### config.mk
export PLATFORM = asap7
export DESIGN_NAME = flags_ctrl
export DESIGN_NICKNAME = d
export VERILOG_FILES = /design/src/rtl/flags_pkg.sv /design/src/rtl/flags_stack.sv /design/src/rtl/flags_ctrl.sv
export SDC_FILE = /design/constraint.sdc
export NUM_CORES = 1
export LEC_CHECK = 0
export ABC_AREA = 1
export BUFFER_PORTS_ARGS = -buffer_cell BUFx2_ASAP7_75t_R
export CORE_UTILIZATION = 55
export CORNER = WC
export DETAILED_ROUTE_END_ITERATION = 12
export HOLD_SLACK_MARGIN = 8.0
export PLACE_DENSITY = 0.8
export SYNTH_ARGS = -nofsm -noshare
export SYNTH_HDL_FRONTEND = slang
export SYNTH_HIERARCHICAL = 1
export SYNTH_MINIMUM_KEEP_SIZE = 0
export SYNTH_SLANG_ARGS = --single-unit
export TNS_END_PERCENT = 30
### constraint.sdc
# times in ps, capacitances in fF
create_clock -name clk -period 540 [get_ports clk]
set_input_delay 54 -clock clk [delete_from_list [all_inputs] [get_ports clk]]
set_output_delay 54 -clock clk [all_outputs]
set_load 5 [all_outputs]
### src/rtl/flags_pkg.sv
// -----------------------------------------------------------------------------
// flags_pkg
// Shared definitions for the CPU flag-register sequencer.
//   WIDTH / DEPTH : default flag vector width and shadow-stack depth
//   FLAG_*        : bit position of each flag inside the flag vector
//   state_t       : sequencer states (IDLE, HOLD)
// -----------------------------------------------------------------------------
package flags_pkg;

    localparam int WIDTH = 6;
    localparam int DEPTH = 4;

    localparam int FLAG_Z = 0;
    localparam int FLAG_C = 1;
    localparam int FLAG_N = 2;
    localparam int FLAG_V = 3;
    localparam int FLAG_P = 4;
    localparam int FLAG_I = 5;

    // HOLD lasts one cycle after a restore so the restored flags are
    // observable before any ALU or software write can overwrite them.
    typedef enum logic {
        IDLE = 1'b0,
        HOLD = 1'b1
    } state_t;

endpackage

### src/rtl/flags_stack.sv
// -----------------------------------------------------------------------------
// flags_stack
// DEPTH x WIDTH LIFO holding saved flag words for nested interrupts.
// Ports:
//   clk, rst_n : clock, asynchronous active-low reset (occupancy only)
//   push, din  : push din when not full; a push on full is ignored
//   pop        : drop the top entry when not empty; a pop on empty is ignored
//   dout       : current top entry (undefined when empty)
//   depth      : occupancy, 0..DEPTH
//   full/empty : depth==DEPTH / depth==0
// The caller never pushes and pops in the same cycle.
// -----------------------------------------------------------------------------
module flags_stack #(
    parameter int WIDTH = 6,
    parameter int DEPTH = 4,
    localparam int DW = $clog2(DEPTH + 1)
) (
    input  logic             clk,
    input  logic             rst_n,
    input  logic             push,
    input  logic             pop,
    input  logic [WIDTH-1:0] din,
    output logic [WIDTH-1:0] dout,
    output logic [DW-1:0]    depth,
    output logic             full,
    output logic             empty
);

    localparam int AW = (DEPTH > 1) ? $clog2(DEPTH) : 1;

    logic [WIDTH-1:0] mem [DEPTH];
    logic [AW-1:0]    wr_idx;
    logic [AW-1:0]    top_idx;

    assign full    = (depth == DW'(DEPTH));
    assign empty   = (depth == '0);
    assign wr_idx  = AW'(depth);
    assign top_idx = AW'(depth - DW'(1));
    assign dout    = mem[top_idx];

    // Storage is deliberately left unreset; only occupancy defines validity.
    always_ff @(posedge clk) begin
        if (push && !full) begin
            mem[wr_idx] <= din;
        end
    end

    // Occupancy saturates at both ends instead of wrapping.
    always_ff @(posedge clk or negedge rst_n) begin
        if (!rst_n) begin
            depth <= '0;
        end else if (push && !full) begin
            depth <= depth + DW'(1);
        end else if (pop && !empty) begin
            depth <= depth - DW'(1);
        end
    end

endmodule

### src/rtl/flags_ctrl.sv
// -----------------------------------------------------------------------------
// flags_ctrl
// Arbitrates ALU updates, software writes and interrupt save/restore into a
// single flag-register write per cycle, with a LIFO shadow stack of saved flags.
// Ports:
//   clk, rst_n                  : clock, asynchronous active-low reset
//   alu_req/alu_mask/alu_flags  : masked ALU update request, alu_gnt accepts
//   sw_req/sw_flags             : whole-word software write, sw_gnt accepts
//   save_req / save_gnt         : push current flags
//   restore_req / restore_gnt   : pop flags from the stack
//   err_clr                     : clears sticky err
//   flags                       : current flag value (registered)
//   flag_we / flag_wdata        : one-cycle write pulse and data (registered)
//   depth / full / empty        : stack occupancy
//   err                         : sticky push-on-full / pop-on-empty error
// Priority is restore > save > sw > alu; save may pair with sw or alu.
// -----------------------------------------------------------------------------
module flags_ctrl
    import flags_pkg::*;
#(
    parameter int WIDTH = flags_pkg::WIDTH,
    parameter int DEPTH = flags_pkg::DEPTH,
    localparam int DW = $clog2(DEPTH + 1)
) (
    input  logic             clk,
    input  logic             rst_n,
    input  logic             alu_req,
    input  logic [WIDTH-1:0] alu_mask,
    input  logic [WIDTH-1:0] alu_flags,
    output logic             alu_gnt,
    input  logic             sw_req,
    input  logic [WIDTH-1:0] sw_flags,
    output logic             sw_gnt,
    input  logic             save_req,
    output logic             save_gnt,
    input  logic             restore_req,
    output logic             restore_gnt,
    input  logic             err_clr,
    output logic [WIDTH-1:0] flags,
    output logic             flag_we,
    output logic [WIDTH-1:0] flag_wdata,
    output logic [DW-1:0]    depth,
    output logic             full,
    output logic             empty,
    output logic             err
);

    state_t           state;
    state_t           next_state;
    logic [WIDTH-1:0] stack_dout;
    logic [WIDTH-1:0] alu_result;
    logic             push_err;
    logic             pop_err;

    flags_stack #(
        .WIDTH (WIDTH),
        .DEPTH (DEPTH)
    ) u_stack (
        .clk   (clk),
        .rst_n (rst_n),
        .push  (save_gnt),
        .pop   (restore_gnt),
        .din   (flags),
        .dout  (stack_dout),
        .depth (depth),
        .full  (full),
        .empty (empty)
    );

    assign alu_result = (flags & ~alu_mask) | (alu_flags & alu_mask);
    assign push_err   = save_gnt && full;
    assign pop_err    = restore_gnt && empty;

    always_ff @(posedge clk or negedge rst_n) begin
        if (!rst_n) begin
            state <= IDLE;
        end else begin
            state <= next_state;
        end
    end

    // Grants depend only on requests and state. Gating with rst_n keeps every
    // grant low while reset is asserted. sw and alu are locked out in HOLD.
    always_comb begin
        alu_gnt     = 1'b0;
        sw_gnt      = 1'b0;
        save_gnt    = 1'b0;
        restore_gnt = 1'b0;
        next_state  = IDLE;
        if (rst_n) begin
            restore_gnt = restore_req;
            save_gnt    = save_req && !restore_req;
            sw_gnt      = sw_req && !restore_req && (state == IDLE);
            alu_gnt     = alu_req && !restore_req && !sw_req && (state == IDLE);
        end
        if (restore_gnt) begin
            next_state = HOLD;
        end
    end

    // A restore on an empty stack is granted but leaves flags untouched and
    // does not pulse flag_we; save never alters flags.
    always_ff @(posedge clk or negedge rst_n) begin
        if (!rst_n) begin
            flags      <= '0;
            flag_we    <= 1'b0;
            flag_wdata <= '0;
        end else begin
            flag_we <= 1'b0;
            if (restore_gnt) begin
                if (!empty) begin
                    flags      <= stack_dout;
                    flag_we    <= 1'b1;
                    flag_wdata <= stack_dout;
                end
            end else if (sw_gnt) begin
                flags      <= sw_flags;
                flag_we    <= 1'b1;
                flag_wdata <= sw_flags;
            end else if (alu_gnt) begin
                flags      <= alu_result;
                flag_we    <= 1'b1;
                flag_wdata <= alu_result;
            end
        end
    end

    // A new error in the same cycle as err_clr keeps err set.
    always_ff @(posedge clk or negedge rst_n) begin
        if (!rst_n) begin
            err <= 1'b0;
        end else if (push_err || pop_err) begin
            err <= 1'b1;
        end else if (err_clr) begin
            err <= 1'b0;
        end
    end

endmodule

Yosys cells after proc, flatten, opt, wreduce, memory -nomap -nowiden:

Memories as Yosys holds them, arrays and structs flattened.
Index checks and enable logic that the tools add are counted.

* add/subtract/negate cells: 2
* equality and inequality tests: 2
* mux-type cells: 19
* bitwise operators: 5
* reduce and logical (&&, ||, !) cells: 20

Operator list (number)
* 2-to-1 mux 6 bit: 4
* 2-to-1 mux 1 bit: 13
* AND 6 bit: 2
* logical AND 1 bit: 10
* 2-to-1 mux 3 bit: 2
* NOT 6 bit: 1
* OR 6 bit: 1
* zero test 1 bit: 4
* nonzero test 2 bit: 2
* adder 3 x 1 -> 3 bit, second input constant: 1
* equality test 3 bit, second input constant: 1
* zero test 3 bit: 1
* nonzero test 3 bit: 1
* subtractor 3 x 1 -> 3 bit, second input constant: 1
* inequality test 2 bit, second input constant: 1
* AND reduction 2 bit: 1
* logical OR 1 bit: 1
* NOT 1 bit: 1

* flip-flop bits (word level): 12
* RAM bits: 24
* input bits: 25
* output and inout bits: 23
* logic and storage cells: 54
* memories: 1

Memory list
* u_stack.mem: words 4, bits a word 6, rd ports 1, clocked after memory_dff 0, write ports 1, line flags_stack.sv:31 `logic [WIDTH-1:0] mem [DEPTH];`

Logic depth before layout (Yosys ltp):

Gate-level depths: netlist of the first run.

* depth in word-level cells: 8
* mapped depth: 9
* mapped depth without buffers: 7

Cells and area by module:

Netlist of the first run, hierarchy kept.

By module, submodules not included
* flags_stack: times used 1, cells each 151, area an instance 20.674 µm², sequential area each 8.136 µm²
* flags_ctrl: times used 1, cells each 115, area an instance 13.836 µm², sequential area each 3.412 µm²

Least setup slack after synthesis of the first run:

Ideal clock, no wire load.

* path kind: register to register
* from: register u_stack.depth[0]
* to: register flag_wdata[2]
* arrival: 389.7 ps
* setup slack: 136.2 ps
* stages on the path, launching flop included: 9
* buffers on the path: 1
* period minus slack after synthesis: 403.8 ps
* path through: DFFASRHQNx1 -> NAND2x2 -> NOR2x2 -> INVx1 -> AND3x1 -> BUFx2 -> OAI21x1 -> NAND2x1 -> OAI21x1

* elaborated cells between the ends (all ways): 7
* those cells by class: add/sub (1); eq/ne (1); mux (2); reduce/logical (2); memory (1)

RTL lines
* start, declared: line flags_stack.sv:24 `output logic [DW-1:0] depth,`
* start signal, assigned: line flags_stack.sv:53 `depth <= depth + DW'(1);`
* start signal, assigned: line flags_stack.sv:55 `depth <= depth - DW'(1);`
* zero test 3 bit: line flags_stack.sv:36 `assign empty = (depth == '0);`
* net empty: line flags_ctrl.sv:44 `output logic empty,`
* inequality test 2 bit (no line)
* AND reduction 2 bit (no line)
* end signal, assigned: line flags_ctrl.sv:114 `flag_wdata <= stack_dout;`
* end signal, assigned: line flags_ctrl.sv:119 `flag_wdata <= sw_flags;`
* end signal, assigned: line flags_ctrl.sv:123 `flag_wdata <= alu_result;`
* end, declared: line flags_ctrl.sv:41 `output logic [WIDTH-1:0] flag_wdata,`

The timed path passes the listed nets, and every way through them passes these cells. The select of a mux whose other input is x is not followed.
A chain may end at the register's enable or synchronous reset.

Worst setup path after layout of the first run:

* from: register u_stack.depth[0]
* to: output port full

* longest elaborated chain between the ends: 1

Ends and longest elaborated chain
* equality test 3 bit: line flags_stack.sv:35 `assign full = (depth == DW'(DEPTH));`
* end, declared: line flags_ctrl.sv:43 `output logic full,`

Every way passes these cells.

==> summary.md, run 1 <==
| Metric | Value |
|---|---|
| Status | finished clean |
| Routed WL per cell | 1.54 um |
| Synth warn | 33 |
| Drt pass-1 iters | 3 |
| Die H | 9.92 um |
| Final TNS setup | 0 ps |
| Ant. Diodes | 0 |
| Die width | a little under 10 um |
| Most used cell, CP | BUFx2 |
| Hold Path Class | in2reg |
| Slew Limit Fails | 0 |
| Worst setup path endpoint | full |
| P_leak | approximately 390 nW |
| Design Area, Final | approximately 40 sq um |
| Register area share after synthesis | 0.335 |
| Net Sw Power | approximately 0.16 mW |
| Unrepaired setup endpoints after global routing | no |
| Non-Filler Instances | 375 |
| Initial Util | 0.559 |
| Routability Congestion | around 0.53 |
| Total global-route track usage | 0.0764 |
| Post-placement setup slack | 89.8 ps |
| Synth area leaders | DFFHQNx1 20%, DFFASRHQNx1 13%, OAI21x1 11% |
| Asr flop ratio synth | 0.333 |
| Fin. Hold Viols | 0 |
| Worst reg2reg path endpoint | flag_wdata[4] |
| R2R depth | 7 |
| Crit. Startpoint | u_stack/depth[0] |
| DR vias/cell | 6.19 |
| Top_reg_cell synth | DFFHQNx1 |
| DR DRC count | 0 |
| Hold Startpoint | alu_mask[2] |
| Post-synth design cell area | ~35 sq um |
| Clock network fraction of total power | 0.136 |
| CP arrival | 435 ps |
| Max Buffers Root-to-Sink | 2 |
| Nets | between 300 and 400 |
| Combinational power share | 0.503 |
| Placed insts | 364 |
| Max-cap violations | 0 |
| Commonest non-fill, non-tap cells in the layout | 59 x BUFx2, 34 x OAI21x1, 27 x INVx1 |
| Critical path depth in cells | 4 |
| Clock slew at the register clock pins of the worst setup and hold paths | between 50 and 60 ps |
| Post-synth top area cell | DFFHQNx1 |
| Largest net degree at the start of global routing | 18 |
| Hold WS | 17.0 ps |
| First-pass GRT wire length | ~980 um |
| Sw Ratio | 0.419 |
| Antenna Nets Post-Route | 0 |
| CTS buffer count | 5 |
| Synth Register Bits | 36 |
| Fmax | between 2000 and 2500 MHz |
| Commonest non-fill, non-tap cell in the layout | BUFx2 |
| Power Dens Cells | roughly 9500 mW/mm^2 |
| Std-Cell Rows | 29 |
| Critical path class | reg2out |
| Crit end category | primary output |
| Critical-path top delay cell | DFFASRHQNx1 |
| Share of layout cells above drive strength 1 | 0.315 |
| Ports | 48 |
| Maximum single-stage delay on the critical path | 162 ps |
| Clock sink count | 36 |
| Worst endpoint required time | 486 ps |
| Worst skew pair latency | just over 80 ps |
| Internal power | between 0.2 and 0.25 mW |
| VDD IR-drop max | about 2.2 mV |
| Reg power frac | 0.361 |
| Clock period minus final worst setup slack | about 500 ps |
| R2R Setup Slk | 80 ps |
| Die area | around 98 sq um |
| Total Wirelength | 579 um |
| Vias in the first global route | 2241 |
| HPWL Detailed | around 460 um |
| # fillers | 351 |
| Distinct cells, synth | 34 |
| Fin worst setup slack | 51.2 ps |
| Final period util | 0.905 |
| Core Box Area | roughly 62 sq um |
| Gr ovfl total | 0 |
| Worst path top cell family by delay | flip-flops |
| Routed vias | 2321 |
| FF-to-FF Start | u_stack/depth[0] |
| IO Port Bufs | 47 |
| Synthesized instance count | 266 |
| Crit-path cells | NAND2x2 -> BUFx2 -> NOR2x1 -> BUFx2 |
| Startpoint types | flop |
| CTS Root Cell | BUFx2 |
| H-Tree Depth | 2 |
| Worst-path fanout max | 10 |
| Area growth syn-to-layout | 14.2% |
| Slew Limit Headroom | 0.461 |
| Placed cell area | 38.1 sq um |
| Setup violations, final | 0 |
| DRT iter0 DRCs | 31 |
| Syn Area/Cell | around 0.13 sq um |
| Final Skew | 7.39 ps |
| Synth top area share | 0.203 |
| Worst slew pin tran | 173 ps |
| CTS tree | done |
| CP Buf/Inv Count | 2 |
==> tightest hold or removal path: stages <==
cell,delay [ps]
BUFx2,25
AOI21x1,13
OAI21x1,12
OAI21x1,13
OAI21x1,12
==> state kept, by name (all words and copies together) (netlist names) <==
register	count
u_stack/mem	24
flag_we	1
u_stack/depth	3
err	1
flag_wdata	6
state	1
==> area by class of cell <==
cell class                 instances  area (sq um)  share of cell area
clock inverter                     1        0.0729             0.00185
multi-input combinational        176          19.1               0.485
clock buffer                       7          1.01              0.0255
timing repair buffer              54          3.94              0.0999
inverter                          31          1.52              0.0385
tie                               12         0.525              0.0133
sequential                        36          11.5               0.293
tap                               58          1.69              0.0429
==> timing repair <==
action,4_1_cts,5_1_grt
hold buffers,3,0
resized for setup,0,0
setup buffers,0,0
hold endpoints to repair,3,0
==> power groups by stage <==
| stage | Combinational [mW] | Sequential, mW | Clock (mW) |
|---|---|---|---|
| after floorplan | 0.171 | 0.133 | 0 |
| after global placement | 0.187 | 0.137 | 0 |
| after detailed placement | 0.188 | 0.137 | 0 |
| after CTS | 0.189 | 0.135 | 0.0507 |
| after global routing | 0.198 | 0.137 | 0.0523 |
| final | 0.188 | 0.134 | 0.0507 |
==> synthesized netlist by cell type (2+ instances only) <==
library cell	instances
OAI21x1	34
DFFASRHQNx1	12
AOI22x1	6
AO21x1	15
BUFx4f	3
NAND2x1	21
AND3x1	8
BUFx6f	5
NAND3x1	7
BUFx3	3
BUFx2	9
AOI21x1	15
AND3x4	2
OR3x1	6
TIEHIx1	2
DFFHQNx1	24
NAND2x2	8
NOR2x1	26
INVx1	27
OA21x2	6
AO21x2	4
AND2x2	10
INVx4	2
==> cell families after synthesis <==
| family | synth area share |
|---|---|
| compound gates | 0.274 |
| buf+inv | 0.109 |
| other cells | 0.00253 |
| flops | 0.335 |
| simple gates | 0.270 |
| xor+xnor | 0.00972 |
==> worst min path at each step <==
stage                                to  slack [ps]  depth (start not counted)
after floorplan                     err          26                          0
after global placement            state          70                          1
after detailed placement          state          71                          1
after CTS                 flag_wdata[2]          17                          5
after global routing      flag_wdata[2]          17                          5
final                     flag_wdata[2]          17                          5
==> stage by stage <==
stage / util / power [mW]
3_3_place_gp: 0.617 / 0.324
2_1_floorplan: - / 0.304
6_report: 0.638 / 0.373
5_1_grt: 0.638 / 0.387
4_1_cts: 0.638 / 0.375
3_5_place_dp: 0.617 / 0.325
==> metal layers <==
layer,global-route usage,vias to the layer above,routed length (um)
M1,-,947,-
M2,0.171,1220,219
M3,0.144,116,274
M4,0.0248,38,48
M5,0.0349,0,36
M6,0,0,0
M7,0,-,0
No activity file was read; power rests on OpenSTA's default activity.
==> run 2: changes to the inputs <==
==> constraint.sdc (replaced) <==
# times in ps, capacitances in fF
create_clock -name clk -period 490 [get_ports clk]
set_input_delay 49 -clock clk [delete_from_list [all_inputs] [get_ports clk]]
set_output_delay 49 -clock clk [all_outputs]
set_load 5 [all_outputs]
==> run 2 against run 1 <==
Final cell count stayed put. Sequential power rose by 10%. Global-route usage down 0.21 points. Critical path depth is the same. Worst setup slack worse by 23 ps. Critical endpoint unchanged. Design area down 0.81%. Wire length shrank 1.6%. Sequential share of layout area up 0.24 points. Largest cell class unchanged. Sequential cell count stayed put. Worst hold slack got worse by 3.1 ps. Count of clock-buffer cells in the layout grew 1.
==> summary.md, run 2 (same netlist as run 1, synthesis figures left out) <==
| Metric | Value |
|---|---|
| Status | finished clean (unchanged) |
| Largest net degree at the start of global routing | 21 (was 18) |
| Slew Limit Fails | 0 (unchanged) |
| Fin. Hold Viols | 0 (unchanged) |
| P_leak | 386 nW (was 393 nW) |
| Critical path class | reg2out (unchanged) |
| Post-CTS setup buffers | 0 (unchanged) |
| Number of flip-flops in the largest register | 24 (unchanged) |
| Worst endpoint required time | 441 ps (was 486 ps) |
| Area growth syn-to-layout | 13.2% (was 14.2%) |
| Net Sw Power | 0.169 mW (was 0.156 mW) |
| CP arrival | 412 ps (was 435 ps) |
| Antenna Nets Post-Route | 0 (unchanged) |
| Routed WL per cell | 1.52 um (was 1.54 um) |
| FF-to-FF Start | u_stack/depth[1] (was u_stack/depth[0]) |
| Max Buffers Root-to-Sink | 2 (unchanged) |
| DR DRC count | 0 (unchanged) |
| Hold Path Class | in2reg (unchanged) |
| Multi-input logic area | 19.1 sq um (unchanged) |
| Clock slew at the register clock pins of the worst setup and hold paths | 55 ps (about the same) |
| WHS Path Cells | 5 (unchanged) |
| Reg power frac | 0.375 (was 0.361) |
| Setup violations, final | 0 (unchanged) |
| DRT M2 WL | 205 um (was 219 um) |
| Initial Util | 0.559 (unchanged) |
| Worst-path fanout max | 10 (unchanged) |
| Die H | 9.92 um (unchanged) |
| Gr ovfl total | 0 (unchanged) |
| M3 wire length | 279 um (was 274 um) |
| Ant. Diodes | 0 (unchanged) |
| Cts repair resizes | 0 (unchanged) |
| Total global-route track usage | 0.0743 (was 0.0764) |
| # fillers | 367 (was 351) |
| Final Skew | 9.33 ps (was 7.39 ps) |
| Drt pass-1 iters | 2 (was 3) |
| Post-CTS Hold Buffers | 1 (was 3) |
| Startpoint types | flop (unchanged) |
| Worst reg2reg path endpoint | flag_wdata[0] (was flag_wdata[4]) |
| Clock sink count | 36 (unchanged) |
| Total Wirelength | 570 um (was 579 um) |
| IO Port Bufs | 47 (unchanged) |
| Worst slew pin tran | 169 ps (was 173 ps) |
| R2R depth | 7 (unchanged) |
| Slew Limit Headroom | 0.473 (was 0.461) |
| Hold WS | 13.9 ps (was 17.0 ps) |
| Sw Ratio | 0.429 (was 0.419) |
| CTS buffer count | 5 (unchanged) |
| First-pass GRT wire length | 965 um (was 979 um) |
| Die area | 98.4 sq um (unchanged) |
| Clock period minus final worst setup slack | 461 ps |
| Vias in the first global route | 2336 (was 2241) |
| Max Used Layer | M5 (unchanged) |
| Worst skew pair latency | 78 ps (was 80 ps) |
| Largest Register | u_stack/mem (unchanged) |
| Commonest non-fill, non-tap cell in the layout | BUFx2 (unchanged) |
| Max-cap violations | 0 (unchanged) |
| M4 WL | 49 um (was 48 um) |
| Biggest regs | u_stack/mem: 24 flops, flag_wdata: 6 flops, u_stack/depth: 3 flops (unchanged) |
| R2R Setup Slk | 58 ps (was 80 ps) |
| CTS tree | done (unchanged) |
| Share of layout cells above drive strength 1 | 0.315 (unchanged) |
| Final TNS setup | 0 ps (unchanged) |
| Fmax | 2170 MHz |
| DR vias/cell | 6.26 (was 6.19) |
| VDD IR-drop max | 2.15 mV (was 2.24 mV) |
| Post-placement setup slack | 59.4 ps (was 89.8 ps) |
| Ports | 48 (unchanged) |
| Unrepaired setup endpoints after global routing | no (unchanged) |
| Commonest non-fill, non-tap cells in the layout | 59 x BUFx2, 34 x OAI21x1, 27 x INVx1 (unchanged) |
| DRT iter0 DRCs | 26 (was 31) |
| Routability Congestion | 0.551 (was 0.534) |
| Internal power | 0.226 mW (was 0.216 mW) |
| Fin worst setup slack | 28.6 ps (was 51.2 ps) |
| Core Box Area | 61.7 sq um (unchanged) |
| CTS Root Cell | BUFx2 (unchanged) |
| Hold Startpoint | alu_mask[2] (unchanged) |
| Die width | 9.92 um (unchanged) |
| Clock network fraction of total power | 0.103 (was 0.136) |
| Final Power | 0.396 mW (was 0.373 mW) |
| HPWL Detailed | 457 um (was 456 um) |
| Combinational power share | 0.522 (was 0.503) |
| Power Dens Cells | 10100 mW/mm^2 (was 9460 mW/mm^2) |
| H-Tree Depth | 2 (unchanged) |
| FF+latch area | 11.5 sq um (unchanged) |
| Std-Cell Rows | 29 (unchanged) |
| Hold endpoint | flag_wdata[2] (unchanged) |
| Routed vias | 2346 (was 2321) |
| Final period util | 0.942 |
| Nets | 341 (unchanged) |
| Crit end category | primary output (unchanged) |
-- run 2: cell types whose count changed in the layout (fill, tap and decap cells not counted), sizes merged --
cell / change
INV: -1
BUF: +1
-- run 2: per-stage QoR --
step	utilization	cells	area [sq um]
final	0.633	375	39.1
after global routing	0.633	375	39.1
after CTS	0.633	375	39.1
after detailed placement	0.620	366	38.3
after global placement	0.620	366	38.3
after floorplan	-	276	34.9
-- run 2: worst max path at each step --
stage | to | cells past startpoint | start | slack (ps)
after CTS | full | 4 | u_stack/depth[0] | 28
after detailed placement | flag_wdata[1] | 7 | u_stack/depth[1] | 59
after global routing | full | 4 | u_stack/depth[0] | 12
final | full | 4 | u_stack/depth[0] | 29
after floorplan | flag_wdata[2] | 8 | u_stack/depth[0] | 86
after global placement | flag_wdata[1] | 7 | u_stack/depth[1] | 63
-- run 2: power by group through the flow --
stage,combinational [mW],clock [mW],sequential [mW]
after floorplan,0.189,0,0.146
after global placement,0.206,0,0.151
after detailed placement,0.207,0,0.152
after CTS,0.208,0.0409,0.149
after global routing,0.217,0.0432,0.150
final,0.206,0.0406,0.148
-- run 2: final cells by class --
class                      count  share of cell area
multi-input combinational    176               0.489
sequential                    36               0.296
timing repair buffer          54               0.101
tap                           58              0.0433
inverter                      31              0.0388
clock buffer                   8              0.0190
tie                           12              0.0134
-- run 2: worst max-delay path, cell delays in order, from the launching register on --
cell	delay, ps
DFFASRHQNx1	151
NAND2x2	43
BUFx2	63
NOR2x1	30
BUFx2	51
-- run 2: metal layers --
layer	global-route usage	vias up
M2	0.154	1227
M3	0.151	132
M1	-	947
M5	0.0345	0
M6	0	0
M7	0	-
M4	0.0232	40
==> run 3: changes to the inputs <==
--- a/config.mk
+++ b/config.mk
@@ -7,11 +7,12 @@
 export LEC_CHECK = 0
 export ABC_AREA = 1
 export BUFFER_PORTS_ARGS = -buffer_cell BUFx2_ASAP7_75t_R
-export CORE_UTILIZATION = 55
+export CORE_UTILIZATION = 58
 export CORNER = WC
+export CTS_BUF_LIST = BUFx8_ASAP7_75t_R
 export DETAILED_ROUTE_END_ITERATION = 12
 export HOLD_SLACK_MARGIN = 8.0
-export PLACE_DENSITY = 0.8
+export PLACE_DENSITY = 0.83
 export SYNTH_ARGS = -nofsm -noshare
 export SYNTH_HDL_FRONTEND = slang
 export SYNTH_HIERARCHICAL = 1
==> run 3 against run 2 <==
Clock skew fell by 6.3 ps. Non-clock buffer count did not move. Wire length rose by 4.9%. Clock power rose by 24%. Combinational power barely moved. Largest power group unchanged. Highest routed layer unchanged.
==> summary.md, run 3 (same netlist as run 1, synthesis figures left out) <==
| Metric | Value |
|---|---|
| Routability Congestion | 0.541 (was 0.551) |
| Fmax | 2180 MHz (was 2170 MHz) |
| Global Route M3 Usage | 0.165 (was 0.151) |
| HPWL Detailed | 473 um (was 457 um) |
| CP Buf/Inv Count | 1 (was 2) |
| Post-CTS Hold Buffers | 0 (was 1) |
| Biggest regs | u_stack/mem: 24 flops, flag_wdata: 6 flops, u_stack/depth: 3 flops (unchanged) |
| Die H | 9.71 um (was 9.92 um) |
| Cts repair resizes | 0 (unchanged) |
| Status | finished clean (unchanged) |
| Routed vias | 2399 (was 2346) |
| Maximum single-stage delay on the critical path | 147 ps (was 151 ps) |
| Final Power | 0.408 mW (was 0.396 mW) |
| Post-CTS setup buffers | 0 (unchanged) |
| Nets | 341 (unchanged) |
| GRT busiest layer | M2 (unchanged) |
| Vias in the first global route | 2369 (was 2336) |
| Worst endpoint required time | 548 ps (was 441 ps) |
| Hold Path Class | in2reg (unchanged) |
| Power Dens Cells | 10400 mW/mm^2 (was 10100 mW/mm^2) |
| Die area | 94.3 sq um (was 98.4 sq um) |
| Area growth syn-to-layout | 13.8% (was 13.2%) |
| Clock slew at the register clock pins of the worst setup and hold paths | 22 ps (was 55 ps) |
| Worst skew pair latency | 67 ps (was 78 ps) |
| Unrepaired setup endpoints after global routing | no (unchanged) |
| Antenna Nets Post-Route | 0 (unchanged) |
| Commonest non-fill, non-tap cell in the layout | BUFx2 (unchanged) |
| IO Port Bufs | 47 (unchanged) |
| Critical-path top delay cell | DFFASRHQNx1 (unchanged) |
| CTS tree | done (unchanged) |
| Core Box Area | 58.0 sq um (was 61.7 sq um) |
| Commonest non-fill, non-tap cells in the layout | 54 x BUFx2, 34 x OAI21x1, 30 x INVx1 (was 59 x BUFx2, 34 x OAI21x1, 27 x INVx1) |
| Critical path class | reg2reg (was reg2out) |
| Share of layout cells above drive strength 1 | 0.306 (was 0.315) |
| Clock sink count | 36 (unchanged) |
| Max-cap violations | 0 (unchanged) |
| Worst slew pin tran | 173 ps (was 169 ps) |
| Max Buffers Root-to-Sink | 2 (unchanged) |
| Startpoint types | flop (unchanged) |
| Total Wirelength | 598 um (was 570 um) |
| Drt pass-1 iters | 6 (was 2) |
| Ant. Diodes | 0 (unchanged) |
| CTS Root Cell | BUFx8 (was BUFx2) |
| CTS buffer count | 5 (unchanged) |
| DR vias/cell | 6.43 (was 6.26) |
| Final period util | 0.934 (was 0.942) |
| H-Tree Depth | 2 (unchanged) |
| Std-Cell Rows | 28 (was 29) |
| P_leak | 391 nW (was 386 nW) |
| Die width | 9.71 um (was 9.92 um) |
| Number of flip-flops in the largest register | 24 (unchanged) |
| Largest Register | u_stack/mem (unchanged) |
| Routed WL per cell | 1.60 um (was 1.52 um) |
| Final Skew | 3.02 ps (was 9.33 ps) |
| Initial Util | 0.595 (was 0.559) |
| Worst path top cell family by delay | simple AND/OR/NAND/NOR gates (was flip-flops) |
| M2 usage | 0.169 (was 0.154) |
| Setup violations, final | 0 (unchanged) |
| Crit-path cells | NAND2x2 -> NOR2x2 -> INVx1 -> AND3x1 -> OAI21x1 -> NAND2x1 -> OAI21x1 (was NAND2x2 -> BUFx2 -> NOR2x1 -> BUFx2) |
| # fillers | 328 (was 367) |
| GR Layer Usage M4 | 0.0190 (was 0.0232) |
| DR DRC count | 0 (unchanged) |
| Largest net degree at the start of global routing | 21 (unchanged) |
| Crit end category | flop (was primary output) |
| Fin. Hold Viols | 0 (unchanged) |
| Ports | 48 (unchanged) |
| VDD IR-drop max | 2.65 mV (was 2.15 mV) |
| First-pass GRT wire length | 1010 um (was 965 um) |
| DRT iter0 DRCs | 13 (was 26) |
| Most used cell, CP | OAI21x1 (was BUFx2) |
| Slew Limit Headroom | 0.459 (was 0.473) |
| Worst-path fanout max | 7 (was 10) |
| Clock period minus final worst setup slack | 458 ps (was 461 ps) |
| Gr ovfl total | 0 (unchanged) |
| Final TNS setup | 0 ps (unchanged) |
| CP arrival | 516 ps (was 412 ps) |
| Total global-route track usage | 0.0809 (was 0.0743) |
| Slew Limit Fails | 0 (unchanged) |
==> run 3: cell types whose count changed in the layout (fill, tap and decap cells not counted), sizes merged <==
cell	previous run	this run
BUF	62	59
INV	31	34
==> run 3: worst register-to-register path, stage delays in order (launching register included) <==
cell,delay (ps)
DFFASRHQNx1,147
NAND2x2,67
NOR2x2,35
INVx1,23
AND3x1,84
OAI21x1,39
NAND2x1,32
OAI21x1,22
==> run 3: where the power goes <==
part | internal, mW | switching, mW | total (mW) | leakage (nW)
clock network | 0.0280 | 0.0224 | 0.0504 | 17.6
logic | 0.0851 | 0.124 | 0.209 | 274
registers | 0.123 | 0.0259 | 0.149 | 99.2
total | 0.236 | 0.172 | 0.408 | 391
==> run 3: path summary, 6_finish.rpt <==
path	start	end	depth (start not counted)	slack [ps]
hold / removal	err_clr	err	3	24
min in group asynchronous	rst_n	flag_wdata[0]	2	61
setup reg to reg	u_stack/depth[0]	flag_wdata[2]	7	32
setup / recovery	u_stack/depth[0]	flag_wdata[2]	7	32
max in group asynchronous	rst_n	flag_wdata[3]	2	384
hold reg to reg	u_stack/mem[0][4]	u_stack/mem[0][4]	1	77
==> run 3: metal layers <==
metal / part of all wire / routed length (um)
M2: 0.37 / 219
M3: 0.51 / 303
M4: 0.069 / 41
M5: 0.057 / 34
M6: 0 / 0
M7: 0 / 0
==> run 3: metrics by stage <==
| stage | instances | setup slack [ps] | area (sq um) | hold slack, ps | utilization |
|---|---|---|---|---|---|
| after floorplan | 276 | 86.2 | 34.9 | 20.8 | - |
| final | 373 | 32.1 | 39.3 | 23.7 | 0.677 |
| after detailed placement | 365 | 38.2 | 38.3 | 76.8 | 0.660 |
| after global placement | 365 | 50.7 | 38.3 | 76.5 | 0.660 |
| after CTS | 373 | 36.3 | 39.3 | 23.4 | 0.677 |
| after global routing | 373 | 12.5 | 39.3 | 23.0 | 0.677 |
==> run 3: layout make-up <==
type	instances	area, sq um	area share
Tie cell	12	0.525	0.0134
Multi-Input combinational cell	176	19.1	0.486
Inverter	31	1.52	0.0386
Sequential cell	36	11.5	0.294
Timing Repair Buffer	54	3.94	0.100
Tap cell	56	1.63	0.0416
Clock buffer	5	0.875	0.0223
Clock inverter	3	0.131	0.00334
